File: src/rtl/ser2par_rx_pkg.sv
// Shared types, direction encodings and width helpers for the serial-to-parallel receiver.
`ifndef SER2PAR_DIR_MSB
`define SER2PAR_DIR_MSB 1'b0
`endif
`ifndef SER2PAR_DIR_LSB
`define SER2PAR_DIR_LSB 1'b1
`endif

package ser2par_rx_pkg;

    // Shift direction; encodings follow the shared direction defines.
    typedef enum logic {
        DIR_MSB = `SER2PAR_DIR_MSB,
        DIR_LSB = `SER2PAR_DIR_LSB
    } dir_e;

    // Beat counter width: max(1, clog2(beats)).
    function automatic int unsigned cnt_width(input int unsigned beats);
        return (beats <= 2) ? 1 : $clog2(beats);
    endfunction

endpackage

File: src/rtl/ser2par_rx_if.sv
// Serial-in / parallel-out handshake bundle for ser2par_rx.
interface ser2par_rx_if #(
    parameter int unsigned DATA_WIDTH = 8,
    parameter int unsigned SHIFT_NUM  = 1
);
    import ser2par_rx_pkg::*;

    localparam int unsigned BEATS = DATA_WIDTH / SHIFT_NUM;
    localparam int unsigned CNT_W = cnt_width(BEATS);

    logic                  en_i;
    logic                  dir_i;
    logic                  clr_i;
    logic                  ser_vld_i;
    logic                  ser_rdy_o;
    logic [SHIFT_NUM-1:0]  ser_dat_i;
    logic                  par_vld_o;
    logic                  par_rdy_i;
    logic [DATA_WIDTH-1:0] par_data_o;
    logic [CNT_W-1:0]      cnt_o;

    // Receiver side.
    modport slave (
        input  en_i, dir_i, clr_i, ser_vld_i, ser_dat_i, par_rdy_i,
        output ser_rdy_o, par_vld_o, par_data_o, cnt_o
    );

    // Source / sink side.
    modport master (
        output en_i, dir_i, clr_i, ser_vld_i, ser_dat_i, par_rdy_i,
        input  ser_rdy_o, par_vld_o, par_data_o, cnt_o
    );

endinterface

File: src/rtl/ser2par_rx_dffr.sv
// Synchronous-reset, load-enabled register primitive (resets to zero).
module ser2par_rx_dffr #(
    parameter int unsigned W = 1
) (
    input  logic         clk_i,
    input  logic         rst_i,
    input  logic         en_i,
    input  logic [W-1:0] d_i,
    output logic [W-1:0] q_o
);

    // Reset wins over load.
    always_ff @(posedge clk_i) begin
        if (rst_i) begin
            q_o <= '0;
        end else if (en_i) begin
            q_o <= d_i;
        end
    end

endmodule

File: src/rtl/ser2par_rx.sv
// Serial-to-parallel receiver: assembles SHIFT_NUM-bit beats into DATA_WIDTH-bit
// words, MSB- or LSB-first, with a single-entry output buffer.
module ser2par_rx
    import ser2par_rx_pkg::*;
#(
    parameter int unsigned DATA_WIDTH = 8,
    parameter int unsigned SHIFT_NUM  = 1
) (
    input  logic          clk_i,
    input  logic          rst_i,
    ser2par_rx_if.slave   bus
);

    localparam int unsigned BEATS = DATA_WIDTH / SHIFT_NUM;
    localparam int unsigned CNT_W = cnt_width(BEATS);

    // Reject parameter sets that cannot form whole words.
    if (DATA_WIDTH < 2 || SHIFT_NUM < 1 || (DATA_WIDTH % SHIFT_NUM) != 0) begin : g_param_err
        $error("ser2par_rx: DATA_WIDTH must be >= 2 and a multiple of SHIFT_NUM");
    end

    logic [DATA_WIDTH-1:0] sr_q, sr_d, sr_msb, sr_lsb, sr_nxt, out_q;
    logic [CNT_W-1:0]      cnt_q, cnt_d;
    logic                  dir_q, dir_eff, vld_q, vld_d;
    logic                  sr_en, cnt_en, dir_en, out_en;
    logic                  first, last, ser_rdy, beat, consume;

    // Candidate shifted words for both directions.
    if (SHIFT_NUM == DATA_WIDTH) begin : g_full
        assign sr_msb = bus.ser_dat_i;
        assign sr_lsb = bus.ser_dat_i;
    end else begin : g_part
        assign sr_msb = {sr_q[DATA_WIDTH-SHIFT_NUM-1:0], bus.ser_dat_i};
        assign sr_lsb = {bus.ser_dat_i, sr_q[DATA_WIDTH-1:SHIFT_NUM]};
    end

    // Ready, next-state and register load enables.
    always_comb begin
        first   = (cnt_q == '0);
        last    = (cnt_q == CNT_W'(BEATS - 1));
        dir_eff = first ? bus.dir_i : dir_q;
        // Only the last beat stalls when the output buffer is full and not draining.
        ser_rdy = bus.en_i && !bus.clr_i && !(last && vld_q && !bus.par_rdy_i);
        beat    = bus.ser_vld_i && ser_rdy;
        consume = vld_q && bus.par_rdy_i;
        sr_nxt  = (dir_eff == DIR_LSB) ? sr_lsb : sr_msb;

        sr_d    = sr_nxt;
        sr_en   = 1'b0;
        cnt_d   = cnt_q + CNT_W'(1);
        cnt_en  = 1'b0;
        dir_en  = 1'b0;
        out_en  = 1'b0;
        vld_d   = vld_q;

        if (bus.clr_i) begin
            sr_d   = '0;
            sr_en  = 1'b1;
            cnt_d  = '0;
            cnt_en = 1'b1;
        end else if (beat) begin
            sr_en  = 1'b1;
            cnt_en = 1'b1;
            cnt_d  = last ? '0 : cnt_q + CNT_W'(1);
            dir_en = first;
            out_en = last;
        end

        // A load on the same edge as a consume keeps the buffer full.
        if (beat && last) begin
            vld_d = 1'b1;
        end else if (consume) begin
            vld_d = 1'b0;
        end
    end

    ser2par_rx_dffr #(.W(DATA_WIDTH)) u_sr (
        .clk_i(clk_i), .rst_i(rst_i), .en_i(sr_en), .d_i(sr_d), .q_o(sr_q)
    );

    ser2par_rx_dffr #(.W(CNT_W)) u_cnt (
        .clk_i(clk_i), .rst_i(rst_i), .en_i(cnt_en), .d_i(cnt_d), .q_o(cnt_q)
    );

    ser2par_rx_dffr #(.W(1)) u_dir (
        .clk_i(clk_i), .rst_i(rst_i), .en_i(dir_en), .d_i(bus.dir_i), .q_o(dir_q)
    );

    ser2par_rx_dffr #(.W(DATA_WIDTH)) u_out (
        .clk_i(clk_i), .rst_i(rst_i), .en_i(out_en), .d_i(sr_nxt), .q_o(out_q)
    );

    ser2par_rx_dffr #(.W(1)) u_vld (
        .clk_i(clk_i), .rst_i(rst_i), .en_i(1'b1), .d_i(vld_d), .q_o(vld_q)
    );

    assign bus.ser_rdy_o  = ser_rdy;
    assign bus.par_vld_o  = vld_q;
    assign bus.par_data_o = out_q;
    assign bus.cnt_o      = cnt_q;

endmodule
File: src/flat_wrapper.sv
// flat-port wrapper written by rule: the top's interface ports become plain ports
module ser2par_rx_flat import ser2par_rx_pkg::*;
#(
    parameter int unsigned DATA_WIDTH = 8,
    parameter int unsigned SHIFT_NUM  = 1
)
  (clk_i, rst_i, bus_en_i, bus_dir_i, bus_clr_i, bus_ser_vld_i, bus_ser_dat_i, bus_par_rdy_i, bus_ser_rdy_o, bus_par_vld_o, bus_par_data_o, bus_cnt_o);
  ser2par_rx_if #(.DATA_WIDTH(DATA_WIDTH), .SHIFT_NUM(SHIFT_NUM)) bus_i ();
  input  logic clk_i;
  input  logic rst_i;
  input wire logic [$bits(bus_i.en_i)-1:0] bus_en_i;
  input wire logic [$bits(bus_i.dir_i)-1:0] bus_dir_i;
  input wire logic [$bits(bus_i.clr_i)-1:0] bus_clr_i;
  input wire logic [$bits(bus_i.ser_vld_i)-1:0] bus_ser_vld_i;
  input wire logic [$bits(bus_i.ser_dat_i)-1:0] bus_ser_dat_i;
  input wire logic [$bits(bus_i.par_rdy_i)-1:0] bus_par_rdy_i;
  output wire logic [$bits(bus_i.ser_rdy_o)-1:0] bus_ser_rdy_o;
  output wire logic [$bits(bus_i.par_vld_o)-1:0] bus_par_vld_o;
  output wire logic [$bits(bus_i.par_data_o)-1:0] bus_par_data_o;
  output wire logic [$bits(bus_i.cnt_o)-1:0] bus_cnt_o;
  assign bus_i.en_i = bus_en_i;
  assign bus_i.dir_i = bus_dir_i;
  assign bus_i.clr_i = bus_clr_i;
  assign bus_i.ser_vld_i = bus_ser_vld_i;
  assign bus_i.ser_dat_i = bus_ser_dat_i;
  assign bus_i.par_rdy_i = bus_par_rdy_i;
  assign bus_ser_rdy_o = bus_i.ser_rdy_o;
  assign bus_par_vld_o = bus_i.par_vld_o;
  assign bus_par_data_o = bus_i.par_data_o;
  assign bus_cnt_o = bus_i.cnt_o;
  ser2par_rx #(.DATA_WIDTH(DATA_WIDTH), .SHIFT_NUM(SHIFT_NUM)) u_core (.clk_i(clk_i), .rst_i(rst_i), .bus(bus_i));
endmodule
File: config.mk
export PLATFORM = asap7
export DESIGN_NAME = ser2par_rx_flat
export DESIGN_NICKNAME = d
export VERILOG_FILES = /design/src/rtl/ser2par_rx_pkg.sv /design/src/rtl/ser2par_rx_if.sv /design/src/rtl/ser2par_rx_dffr.sv /design/src/rtl/ser2par_rx.sv /design/src/flat_wrapper.sv
export SDC_FILE = /design/constraint.sdc
export NUM_CORES = 1
export LEC_CHECK = 0
export ABC_AREA = 1
export BUFFER_PORTS_ARGS = -buffer_cell BUFx2_ASAP7_75t_R
export CORE_UTILIZATION = 35
export CORNER = TC
export CTS_BUF_LIST = BUFx16f_ASAP7_75t_R
export CTS_CLUSTER_DIAMETER = 20
export DETAILED_ROUTE_END_ITERATION = 7
export PLACE_DENSITY = 0.51
export SLEW_MARGIN = 20
export SYNTH_ARGS = -nofsm -noshare
export SYNTH_HDL_FRONTEND = slang
export SYNTH_HIERARCHICAL = 1
export SYNTH_MINIMUM_KEEP_SIZE = 0
export SYNTH_SLANG_ARGS = --single-unit
File: constraint.sdc
# times in ps, capacitances in fF
create_clock -name clk_i -period 350 [get_ports clk_i]
set_input_delay 35 -clock clk_i [delete_from_list [all_inputs] [get_ports clk_i]]
set_output_delay 35 -clock clk_i [all_outputs]
set_load 2 [all_outputs]
File: asap7_excerpts/config.mk
# Excerpt of asap7/config.mk
# The design's config.mk overrides what is set with ?=.
export DONT_USE_CELLS          = *x1p*_ASAP7* *xp*_ASAP7*
export DONT_USE_CELLS          += SDF* ICG*
export MIN_ROUTING_LAYER       ?= M2
export MIN_CLK_ROUTING_LAYER   ?= M4
export MAX_ROUTING_LAYER       ?= M7
File: asap7_excerpts/tech.lef
# Excerpt of asap7/lef/asap7_tech_1x_201209.lef
LAYER M1
  TYPE ROUTING ;
  DIRECTION VERTICAL ;
  PITCH 0.036 ;
  WIDTH 0.018 ;
END M1
LAYER M2
  TYPE ROUTING ;
  DIRECTION HORIZONTAL ;
  WIDTH 0.018 ;
  PITCH 0.045 0.036 ;
END M2
LAYER M3
  TYPE ROUTING ;
  DIRECTION VERTICAL ;
  PITCH 0.036 ;
  WIDTH 0.018 ;
END M3
LAYER M4
  TYPE ROUTING ;
  DIRECTION HORIZONTAL ;
  PITCH 0.048 ;
  WIDTH 0.024 ;
END M4
LAYER M5
  TYPE ROUTING ;
  DIRECTION VERTICAL ;
  PITCH 0.048 ;
  WIDTH 0.024 ;
END M5
LAYER M6
  TYPE ROUTING ;
  DIRECTION HORIZONTAL ;
  PITCH 0.064 ;
  WIDTH 0.032 ;
END M6
LAYER M7
  TYPE ROUTING ;
  DIRECTION VERTICAL ;
  PITCH 0.064 ;
  WIDTH 0.032 ;
  TYPE ROUTING ;
  DIRECTION VERTICAL ;
END M7
# Excerpt of asap7/lef/asap7sc7p5t_28_R_1x_220121a.lef
SITE asap7sc7p5t
  CLASS CORE ;
  SIZE 0.054 BY 0.270 ;
END asap7sc7p5t
File: asap7_excerpts/setRC.tcl
# Excerpt of asap7/setRC.tcl
# Resistance in kohm and capacitance in fF, per um of wire. Final timing uses extracted values instead.
set_layer_rc -layer M2 -resistance 4.62311E-02 -capacitance 1.84542E-01
set_layer_rc -layer M3 -resistance 3.63251E-02 -capacitance 1.53955E-01
set_layer_rc -layer M4 -resistance 2.03083E-02 -capacitance 1.89434E-01
set_layer_rc -layer M5 -resistance 1.93005E-02 -capacitance 1.71593E-01
set_layer_rc -layer M6 -resistance 1.18619E-02 -capacitance 1.76146E-01
set_layer_rc -layer M7 -resistance 1.25311E-02 -capacitance 1.47030E-01
set_wire_rc -signal -resistance 3.23151E-02 -capacitance 1.73323E-01
set_wire_rc -clock -resistance 5.13971E-02 -capacitance 1.44549E-01
File: asap7_excerpts/cells.lib
/* Excerpt of the cell library that the flow read, with its values unchanged. It holds, for a
   selection of cell families, the type with the most instances after synthesis of run 1. Some cells
   of the worst setup path after synthesis of run 1 are included. Some of that path's arcs have
   their delay table, with only the index points near the path's slews and loads. The other tables
   are samples, cut to their first index points. All files have the units and conditions of the
   first. Other cells, attributes and tables are omitted. */
/* asap7/lib/NLDM/asap7sc7p5t_AO_RVT_TT_nldm_211120.lib.gz */
library (asap7sc7p5t_AO_RVT_TT_nldm_211120) {
  delay_model : table_lookup;
  capacitive_load_unit (1,ff);
  leakage_power_unit : "1pW";
  time_unit : "1ps";
  voltage_unit : "1V";
  input_threshold_pct_fall : 50;
  input_threshold_pct_rise : 50;
  nom_temperature : 25;
  nom_voltage : 0.7;
  output_threshold_pct_fall : 50;
  output_threshold_pct_rise : 50;
  slew_lower_threshold_pct_fall : 10;
  slew_lower_threshold_pct_rise : 10;
  slew_upper_threshold_pct_fall : 90;
  slew_upper_threshold_pct_rise : 90;
  operating_conditions (PVT_0P7V_25C) {
    process : 1;
    temperature : 25;
    voltage : 0.7;
  }
  cell (AOI21x1_ASAP7_75t_R) {
    area : 0.11664;
    leakage_power () {
      value : 126.959;
    }
    pin (Y) {
      direction : output;
      function : "(!A1 * !B) + (!A2 * !B)";
      max_capacitance : 23.04;
    }
    pin (A1) {
      direction : input;
      capacitance : 1.11252;
    }
    pin (A2) {
      direction : input;
      capacitance : 0.963289;
    }
    pin (B) {
      direction : input;
      capacitance : 1.13437;
    }
  }
}
/* asap7/lib/NLDM/asap7sc7p5t_INVBUF_RVT_TT_nldm_220122.lib.gz */
library (asap7sc7p5t_INVBUF_RVT_TT_nldm_211120) {
  lu_table_template (delay_template_7x7_x1) {
    variable_1 : input_net_transition;
    variable_2 : total_output_net_capacitance;
  }
  cell (BUFx12f_ASAP7_75t_R) {
    area : 0.26244;
    pin (Y) {
      direction : output;
      function : "A";
      max_capacitance : 368.64;
      timing () {
        related_pin : "A";
        timing_sense : positive_unate;
        timing_type : combinational;
        cell_fall (delay_template_7x7_x1) {
          index_1 ("40, 80");
          index_2 ("11.52, 23.04");
          values ( \
            "30.0249, 34.0631", \
            "38.3931, 42.6129" \
          );
        }
      }
    }
    pin (A) {
      direction : input;
      capacitance : 2.34288;
    }
  }
  cell (CKINVDCx16_ASAP7_75t_R) {
    area : 0.4374;
    pin (Y) {
      direction : output;
      function : "!A";
      max_capacitance : 737.28;
      timing () {
        related_pin : "A";
        timing_sense : negative_unate;
        timing_type : combinational;
        cell_rise (delay_template_7x7_x1) {
          index_1 ("5, 10, 20");
          index_2 ("11.52, 23.04");
          values ( \
            "7.69635, 10.8799", \
            "9.4143, 12.607", \
            "12.2674, 16.1764" \
          );
        }
      }
    }
    pin (A) {
      direction : input;
      capacitance : 9.54042;
    }
  }
  cell (INVx1_ASAP7_75t_R) {
    area : 0.04374;
    leakage_power () {
      value : 51.1588;
    }
    pin (Y) {
      direction : output;
      function : "!A";
      max_capacitance : 46.08;
    }
    pin (A) {
      direction : input;
      capacitance : 0.619928;
    }
  }
}
/* asap7/lib/NLDM/asap7sc7p5t_OA_RVT_TT_nldm_211120.lib.gz */
library (asap7sc7p5t_OA_RVT_TT_nldm_211120) {
  cell (OAI21x1_ASAP7_75t_R) {
    area : 0.11664;
    leakage_power () {
      value : 140.085;
    }
    pin (Y) {
      direction : output;
      function : "(!A1 * !A2) + (!B)";
      max_capacitance : 46.08;
    }
    pin (A1) {
      direction : input;
      capacitance : 1.1124;
    }
    pin (A2) {
      direction : input;
      capacitance : 0.952497;
    }
    pin (B) {
      direction : input;
      capacitance : 1.25069;
    }
  }
}
/* asap7/lib/NLDM/asap7sc7p5t_SEQ_RVT_TT_nldm_220123.lib */
library (asap7sc7p5t_SEQ_RVT_TT_nldm_220123) {
  lu_table_template (delay_template_7x7) {
    variable_1 : input_net_transition;
    variable_2 : total_output_net_capacitance;
  }
  power_lut_template (passive_power_template_7x1) {
    variable_1 : input_transition_time;
  }
  cell (DFFHQNx1_ASAP7_75t_R) {
    area : 0.2916;
    leakage_power () {
      value : 229.737;
    }
    pin (QN) {
      direction : output;
      function : "IQN";
      max_capacitance : 46.08;
      timing () {
        related_pin : "CLK";
        timing_sense : non_unate;
        timing_type : rising_edge;
        cell_fall (delay_template_7x7) {
          index_1 ("5, 10");
          index_2 ("0.72, 1.44, 2.88");
          values ( \
            "45.3965, 50.6291, 58.9449", \
            "47.1353, 52.3665, 60.6831" \
          );
        }
      }
    }
    pin (CLK) {
      direction : input;
      capacitance : 0.474736;
      internal_power () {
        when : "(!D * !QN)";
        fall_power (passive_power_template_7x1) {
          index_1 ("5, 10, 20");
          values ( \
            "0.573837, 0.570405, 0.564506" \
          );
        }
      }
    }
    pin (D) {
      direction : input;
      capacitance : 0.558822;
    }
    ff (IQN,IQNN) {
      clocked_on : "CLK";
      next_state : "!D";
    }
  }
}
/* asap7/lib/NLDM/asap7sc7p5t_SIMPLE_RVT_TT_nldm_211120.lib.gz */
library (asap7sc7p5t_SIMPLE_RVT_TT_nldm_211120) {
  lu_table_template (delay_template_7x7_x1) {
    variable_1 : input_net_transition;
    variable_2 : total_output_net_capacitance;
  }
  cell (NOR2x2_ASAP7_75t_R) {
    area : 0.1458;
    leakage_power () {
      value : 164.126;
    }
    pin (Y) {
      direction : output;
      function : "(!A * !B)";
      max_capacitance : 92.16;
      timing () {
        related_pin : "B";
        timing_sense : negative_unate;
        timing_type : combinational;
        cell_fall (delay_template_7x7_x1) {
          index_1 ("5, 10, 20");
          index_2 ("1.44, 2.88, 5.76");
          values ( \
            "7.57852, 10.0167, 14.8267", \
            "9.17407, 11.6296, 16.5004", \
            "11.8038, 14.945, 20.0166" \
          );
        }
      }
    }
    pin (A) {
      direction : input;
      capacitance : 1.93079;
    }
    pin (B) {
      direction : input;
      capacitance : 2.05083;
    }
  }
}
The excerpt's cells in the synthesized netlist of run 1
{"cell_type": "NOR2x2", "n": 41, "total_area_um2": 5.978}
{"cell_type": "OAI21x1", "n": 38, "total_area_um2": 4.432}
{"cell_type": "INVx1", "n": 29, "total_area_um2": 1.268}
{"cell_type": "DFFHQNx1", "n": 21, "total_area_um2": 6.124}
{"cell_type": "AOI21x1", "n": 10, "total_area_um2": 1.166}
{"cell_type": "CKINVDCx16", "n": 2, "total_area_um2": 0.875}
{"cell_type": "BUFx12f", "n": 2, "total_area_um2": 0.525}
{"cell_type": "types not in the excerpt (14)", "n": 36, "total_area_um2": 3.383}
{"cell_type": "total", "n": 179, "total_area_um2": 23.751}

Cell delays on the worst setup path before layout of run 1
Ideal clock, no wire load.
{"block": "synth_launch", "path_kind": "reg2reg", "launch_clock_arrival_ps": 0.0}
{"cell_type": "DFFHQNx1", "pins": "CLK -> QN", "edge_in_out": "rise -> fall", "input_slew_ps": 0.0, "fanout": 1, "load_cap_fF": 1.19, "cell_delay_ps": 47.1}
{"cell_type": "INVx2", "pins": "A -> Y", "edge_in_out": "fall -> rise", "input_slew_ps": 22.8, "fanout": 6, "load_cap_fF": 7.05, "cell_delay_ps": 24.3}
{"cell_type": "AND3x1", "pins": "B -> Y", "edge_in_out": "rise -> rise", "input_slew_ps": 34.4, "fanout": 3, "load_cap_fF": 2.27, "cell_delay_ps": 36.7}
{"cell_type": "AO21x1", "pins": "A1 -> Y", "edge_in_out": "rise -> rise", "input_slew_ps": 26.2, "fanout": 4, "load_cap_fF": 4.20, "cell_delay_ps": 35.7}
{"cell_type": "OAI21x1", "pins": "A2 -> Y", "edge_in_out": "rise -> fall", "input_slew_ps": 40.6, "fanout": 5, "load_cap_fF": 7.97, "cell_delay_ps": 37.3}
{"cell_type": "BUFx12f", "pins": "A -> Y", "edge_in_out": "fall -> fall", "input_slew_ps": 55.9, "fanout": 9, "load_cap_fF": 18.31, "cell_delay_ps": 35.8}
{"cell_type": "CKINVDCx16", "pins": "A -> Y", "edge_in_out": "fall -> rise", "input_slew_ps": 18.0, "fanout": 8, "load_cap_fF": 16.41, "cell_delay_ps": 13.3}
{"cell_type": "NOR2x2", "pins": "B -> Y", "edge_in_out": "rise -> fall", "input_slew_ps": 15.2, "fanout": 1, "load_cap_fF": 1.93, "cell_delay_ps": 11.5}
{"cell_type": "NOR2x2", "pins": "A -> Y", "edge_in_out": "fall -> rise", "input_slew_ps": 16.9, "fanout": 1, "load_cap_fF": 0.56, "cell_delay_ps": 10.7}
{"block": "synth_capture", "arrival_time_ps": 252.3, "required_ps": 329.7, "path_slack_ps": 77.4}

==> impl_metrics.ini, run 1 <==
[global_route]
grt-ovfl-total = 0
grt_max_degree = 14
grt.total_usage_pct = 4.40
grt_pass1_vias = 1382
grt_pass1_wl_um = 583

[power]
pwr-share-clk_pct = 40.7
intPower_uw = 150
peakVddDrop_mv = 2.21
netSwitchingPower_uw = 65.2
p_seq_share_pct = 35.6
p_total_uw = 215
swShare_pct = 30.3
p_per_area_nw_per_um2 = 7800
p_leak_nw = 23.9
combPwrFrac_pct = 23.7

[sta]
finalHoldViolations = 0
finClkSkew_ps = 1.33
timing.final.crit_period_ps = 269
tns_ps = 0
rsz0062_at_grt = no
max_freq_ghz = 3.72
post-route-period-util_pct = 76.8
setup_viol = 0
worstMarginPinSlew_ps = 95.8
slew-limit-headroom_pct = 70.1
finalMaxSlewViolations = 0

[cts]
clk_pin_slew_worst_paths_ps = 11
cts_root_buf = BUFx16f
cts_buffer_depth = 2
numClockSinks = 21
htree_levels = 1
cts_hold_buf = 0
cts_tree = done
cts_setup_buffers = 0
clock_latency_ps = 36
cts_resized = 0
numCtsBuffers = 3

[hold_path]
hold_end = u_core/u_dir/q_o$_SDFFE_PP0P_
hp-class = primary input to flop
hp-start = bus_dir_i
hold_path_depth = 3

[setup_path]
crit_top_cell = NOR2x2
critPathLaunchType = flop
crit_path_max_fanout = 9
end_kind = flop
timing.rr.start = u_core/u_cnt/q_o[0]$_SDFFE_PP0P_
required_ps = 374
crit_chain = INVx2 -> AND3x1 -> AO21x1 -> NOR3x1 -> BUFx3 -> CKINVDCx16 -> NOR2x2 -> NOR2x2
cpPeakStageDelay_ps = 51
worst-r2r-setup-slack_ps = 81
cp_slowest_cell = DFFHQNx1
arrival_ps = 293
timing.rr.end = u_core/u_out/q_o[5]$_SDFFE_PP0P_
reg2regPathDepth = 8
crit_type = flop to flop

[yosys]
syn_area_sq_um = 23.8
syn_area_per_cell_sq_um = 0.133
ys_warn_count = 38
ys_types = 21
synth_area_leader_cell = DFFHQNx1
syn_inst = 179
yosysTopAreaCellShare_pct = 25.8
synth-seq-area-share_pct = 25.8
ys_ff_latch = 21
ys_top_cells_by_area = DFFHQNx1, NOR2x2, OAI21x1, INVx1, AOI21x1

[route]
firstDrtPassIters = 2
m4_length_um = 12
drc = 0
wl_m2_um = 132
drt-total-wl_um = 322
ant_nets = 0
vias_per_cell = 5.05
drt_iter0_markers = 16
routedWlPerCell_um = 1.22
wl_m3_um = 162
vias = 1328

[finish]
register_area_sq_um = 6.12
areaGrowthSynthToFinish_pct = 16.4
n_fill_cell = 326
drive_gt1_share_pct = 40.4
multiInputGateArea_sq_um = 14.2
num-nets-final = 212
post-route-util_pct = 41.6
n_antenna_cell = 0

[placed_design]
portBuffers = 20
gp_congestion = 0.520
hpwl_um = 292

[die]
die_w_um = 10.2
start_util_pct = 35.7
core-area_sq_um = 66.5
std_cell_rows = 30
die_h_um = 10.2
ioPinCount = 21
dieArea_sq_um = 105

[outcome]
status = complete, no violations

[run]
maxCapViolCount = 0
==> placed cells by master (no fill, tap or decap), types with 3 or more instances in the layout <==
master,instances
NOR2x2,41
OAI21x1,38
INVx1,30
DFFHQNx1,21
BUFx2,20
AOI21x1,10
NAND2x1,9
NOR2x1,6
INVx2,4
BUFx16f,3
NOR3x1,3
INVx4,3
==> per-layer routing <==
layer  GRT usage [%]  part of all wire (%)  vias up
M1                 -                     -      594
M2              9.58                    41      679
M3              8.93                    50       36
M4              1.36                   3.7       19
M5              1.42                   5.0        0
M6                 0                     0        0
M7                 0                     0        -
==> cell usage after synthesis <==
master,instances
NAND2x1,9
NAND2x2,1
OAI21x1,38
NOR3x1,3
INVx1,29
BUFx12f,2
BUFx2,1
OA21x2,1
AOI21x1,10
AND3x1,1
CKINVDCx16,2
TIEHIx1,1
AO31x2,1
DFFHQNx1,21
NOR2x2,41
NOR2x1,6
INVx2,4
AO21x1,1
INVx4,3
INVx3,2
AND2x2,2
==> per-stage QoR <==
step	setup slack (ps)	hold slack [ps]	instance area [sq um]	cells
floorplan	77.4	43.0	23.8	180
global placement	63.9	68.5	26.6	259
detailed placement	59.3	68.6	26.6	259
CTS	80.8	29.9	27.6	263
global route	69.3	32.2	27.6	263
finish	81.3	30.4	27.6	263
==> worst max-delay path by stage <==
stage                                startpoint                          endpoint  slack [ps]  cells after the start
6_report       u_core/u_cnt/q_o[0]$_SDFFE_PP0P_  u_core/u_out/q_o[5]$_SDFFE_PP0P_          81                      8
5_1_grt        u_core/u_cnt/q_o[0]$_SDFFE_PP0P_  u_core/u_out/q_o[7]$_SDFFE_PP0P_          69                      8
4_1_cts        u_core/u_cnt/q_o[0]$_SDFFE_PP0P_  u_core/u_out/q_o[5]$_SDFFE_PP0P_          81                      8
3_5_place_dp                          bus_clr_i  u_core/u_out/q_o[5]$_SDFFE_PP0P_          59                      9
3_3_place_gp                          bus_clr_i  u_core/u_out/q_o[3]$_SDFFE_PP0P_          64                      9
2_1_floorplan  u_core/u_cnt/q_o[0]$_SDFFE_PP0P_   u_core/u_sr/q_o[0]$_SDFFE_PP0P_          77                      8
==> registers in the layout (all words and copies together) (netlist names) <==
register,flops
u_core/u_dir/q_o,1
u_core/u_vld/q_o,1
u_core/u_out/q_o,8
u_core/u_sr/q_o,8
u_core/u_cnt/q_o,3
==> cell families (layout without fill, tap and decap cells) <==
logic type	Yosys count	in the layout	share of synthesized area (%)
buffers and inverters	43	66	14.2
DFF	21	21	25.8
and+or+nand+nor	63	63	34.4
other	1	2	0.184
AOI/OAI and AO/OA	51	51	25.4
==> worst max-delay path: cells and delay by family (launching register included) <==
kind / cells / cell delay [ps]
flip-flops: 1 / 51
AO/OA/AOI/OAI: 1 / 37
buffers and inverters: 3 / 83
AND/OR/NAND/NOR: 4 / 80
==> power by group through the flow <==
stage	sequential [mW]	combinational (mW)	clock (mW)
after global placement	0.0783	0.0512	0
after global routing	0.0767	0.0538	0.0907
after detailed placement	0.0783	0.0516	0
final	0.0767	0.0511	0.0878
after floorplan	0.0783	0.0457	0
after CTS	0.0766	0.0517	0.0891
==> cell type report <==
| cell class | instances | area share [%] |
|---|---|---|
| timing repair buffer | 22 | 6.12 |
| clock inverter | 1 | 0.158 |
| inverter | 40 | 10.1 |
| tie | 2 | 0.316 |
| multi-input combinational | 114 | 51.4 |
| sequential | 21 | 22.2 |
| clock buffer | 3 | 3.48 |
| tap | 60 | 6.33 |
Note: power is estimated with default switching activity, not from simulation.
==> run 2, diff against run 1 <==
--- a/config.mk
+++ b/config.mk
@@ -5,7 +5,7 @@
 export SDC_FILE = /design/constraint.sdc
 export NUM_CORES = 1
 export LEC_CHECK = 0
-export ABC_AREA = 1
+export ABC_AREA = 0
 export BUFFER_PORTS_ARGS = -buffer_cell BUFx2_ASAP7_75t_R
 export CORE_UTILIZATION = 35
 export CORNER = TC
==> constraint.sdc (replaced) <==
# times in ps, capacitances in fF
create_clock -name clk_i -period 278 [get_ports clk_i]
set_input_delay 27.8 -clock clk_i [delete_from_list [all_inputs] [get_ports clk_i]]
set_output_delay 27.8 -clock clk_i [all_outputs]
set_load 2 [all_outputs]
==> run 2 against run 1 <==
Worst hold slack worse by 1.4 ps. Wire length rose by 34%. Clock skew is 0.78 ps higher. Via count rose by 31%. Setup slack got worse by 67 ps. Critical endpoint is now u_core/u_out/q_o[4]$_SDFFE_PP0P_. Combinational power fell by 35%. Register-to-register slack worse by 67 ps. Final area is 2.0% higher. Critical path depth unchanged. Sequential share of layout area shrank 0.42 points. Highest routed layer unchanged. Core utilization is 0.53 points higher.
==> impl_metrics.ini, run 2 <==
[cts]
htree_levels = 1
cts_tree = done
cts_buffer_depth = 2
numClockSinks = 21
clock_latency_ps = 37
cts_root_buf = BUFx16f
numCtsBuffers = 3
clk_pin_slew_worst_paths_ps = 11

[sta]
finalMaxSlewViolations = 0
worstMarginPinSlew_ps = 131
slew-limit-headroom_pct = 59.1
setup_viol = 0
rsz0062_at_grt = no
finClkSkew_ps = 2.10
post-route-period-util_pct = 94.7
finalHoldViolations = 0
timing.final.crit_period_ps = 263
max_freq_ghz = 3.80

[power]
p_leak_nw = 29.1
peakVddDrop_mv = 3.54
p_per_area_nw_per_um2 = 8350

[setup_path]
timing.rr.start = u_core/u_cnt/q_o[0]$_SDFFE_PP0P_
cp_slowest_cell = DFFHQNx1
arrival_ps = 291
end_kind = flop
cpPeakStageDelay_ps = 52
crit_chain = INVx1 -> BUFx3 -> NOR3x2 -> BUFx3 -> AOI211x1 -> AO21x1 -> NAND2x1 -> AOI21x1
required_ps = 305
crit_type = flop to flop
startpoint = u_core/u_cnt/q_o[0]$_SDFFE_PP0P_
crit_path_max_fanout = 21
critPathLaunchType = flop
crit_top_cell = BUFx3

[yosys]
ys_warn_count = 38
ys_top_cells_by_count = INVx1, AND4x1, NAND2x1, AOI21x1, DFFHQNx1
ys_ff_latch = 21
syn_area_sq_um = 24.2
yosysTopAreaCellShare_pct = 25.3
synth_area_leader_cell = DFFHQNx1
synth-seq-area-share_pct = 25.3
ys_types = 24
ys_top_cells_by_area = DFFHQNx1, AND4x1, AOI21x1, NAND2x1, INVx1
syn_inst = 212
syn_area_per_cell_sq_um = 0.114
synth_flop_cell = DFFHQNx1
yosysMostFrequentCell = INVx1
async_flop_share_pct = 0

[global_route]
grt.total_usage_pct = 5.09
grt_max_degree = 35
grt_pass1_wl_um = 721
grt_pass1_vias = 1624
grt-ovfl-total = 0

[die]
die_h_um = 10.3
dieArea_sq_um = 107
ioPinCount = 21
std_cell_rows = 30
die_w_um = 10.3
start_util_pct = 36.2
core-area_sq_um = 66.9

[route]
drt-total-wl_um = 433
firstDrtPassIters = 3
drc = 0
routedWlPerCell_um = 1.48
vias_per_cell = 5.96
ant_nets = 0
drt_iter0_markers = 94
vias = 1746

[finish]
fin_area_sq_um = 28.2
drive_gt1_share_pct = 29.6
areaGrowthSynthToFinish_pct = 16.2
n_antenna_cell = 0
n_fill_cell = 362
register_area_sq_um = 6.12
num-nets-final = 242
layout.cells.non_filler = 293
multiInputGateArea_sq_um = 14.9
final_cell_mix = INVx1, AND4x1, NAND2x1
reg.largest.list = u_core/u_out/q_o (8), u_core/u_sr/q_o (8), u_core/u_cnt/q_o (3)

[placed_design]
hpwl_um = 301
placed_cell_area_sq_um = 26.8
dpl.cell_count = 286
gp_congestion = 0.510
portBuffers = 20

[hold_path]
hp-class = primary input to flop
hp-start = bus_clr_i

[run]
maxCapViolCount = 0

[outcome]
status = complete, no violations
-- run 2: changes by cell type after synthesis, sizes merged, moves of 2 or more --
cell,delta
AND4,+34
BUF,+14
NOR2,-46
CKINVDC,-2
NAND2,+12
NOR3,-2
OR2,+21
AO21,+10
OR4,+9
AOI21,+11
AOI211,+8
INV,-3
OAI21,-38
-- run 2: area by class of cell --
class | count | share of cell area (%)
inverters | 35 | 5.54
repair buffers | 33 | 9.83
well taps | 60 | 6.21
flip-flops and latches | 21 | 21.7
clock inverters | 1 | 0.155
tie cells | 2 | 0.310
clock buffers | 3 | 3.41
multi-input cells | 138 | 52.8
-- run 2: worst max-delay path, delay by kind of cell (launching register included) --
family / cells / cell delay, ps
AOI/OAI and AO/OA: 3 / 59
and+or+nand+nor: 2 / 55
buffers and inverters: 3 / 84
DFF: 1 / 52
-- run 2: metrics by stage --
stage	TNS, ps	hold slack, ps	worst slack [ps]	total power, mW	utilization (%)
after floorplan	0	22.5	0.669	0.123	-
after global placement	-2.00	66.7	-0.768	0.128	40.0
after detailed placement	-22.5	67.0	-4.38	0.128	40.0
after CTS	0	28.6	7.46	0.237	42.1
after global routing	0	30.3	1.04	0.241	42.1
final	0	28.9	14.6	0.235	42.1
-- run 2: cells by family after synthesis --
group | count (synthesis) | synth area share [%]
and+or+nand+nor | 94 | 38.8
buffers and inverters | 52 | 13.2
AOI/OAI and AO/OA | 42 | 21.2
DFF | 21 | 25.3
xor gates and xnor gates | 2 | 1.32
other | 1 | 0.180
-- run 2: power breakdown --
part	total (mW)	internal [mW]	switching, mW	leakage [nW]
registers	0.0924	0.0919	0.000499	4.60
clock network	0.110	0.0754	0.0344	1.56
logic	0.0330	0.0105	0.0225	22.9
total	0.235	0.178	0.0574	29.1
-- run 2: per-layer routing --
| metal | up-vias | GRT usage, % | routed length [um] | part of all wire (%) |
|---|---|---|---|---|
| M1 | 762 | - | - | - |
| M3 | 55 | 10.1 | 207 | 48 |
| M2 | 913 | 11.5 | 198 | 46 |
| M5 | 0 | 1.56 | 12 | 2.8 |
| M7 | - | 0 | 0 | 0 |
| M6 | 0 | 0 | 0 | 0 |
| M4 | 16 | 1.46 | 15 | 3.5 |
-- run 2: worst paths after layout --
check	endpoint	slack [ps]	cells past startpoint
setup / recovery	u_core/u_out/q_o[4]$_SDFFE_PP0P_	15	8
hold / removal	u_core/u_cnt/q_o[0]$_SDFFE_PP0P_	29	4
hold reg to reg	u_core/u_sr/q_o[4]$_SDFFE_PP0P_	67	2
setup reg to reg	u_core/u_out/q_o[4]$_SDFFE_PP0P_	15	8
-- run 2: what timing repair did --
action	CTS	global route
pin swaps	0	1
setup endpoints to repair	7	6
setup buffers	3	0
gates resized for setup	0	1
hold buffers	0	0
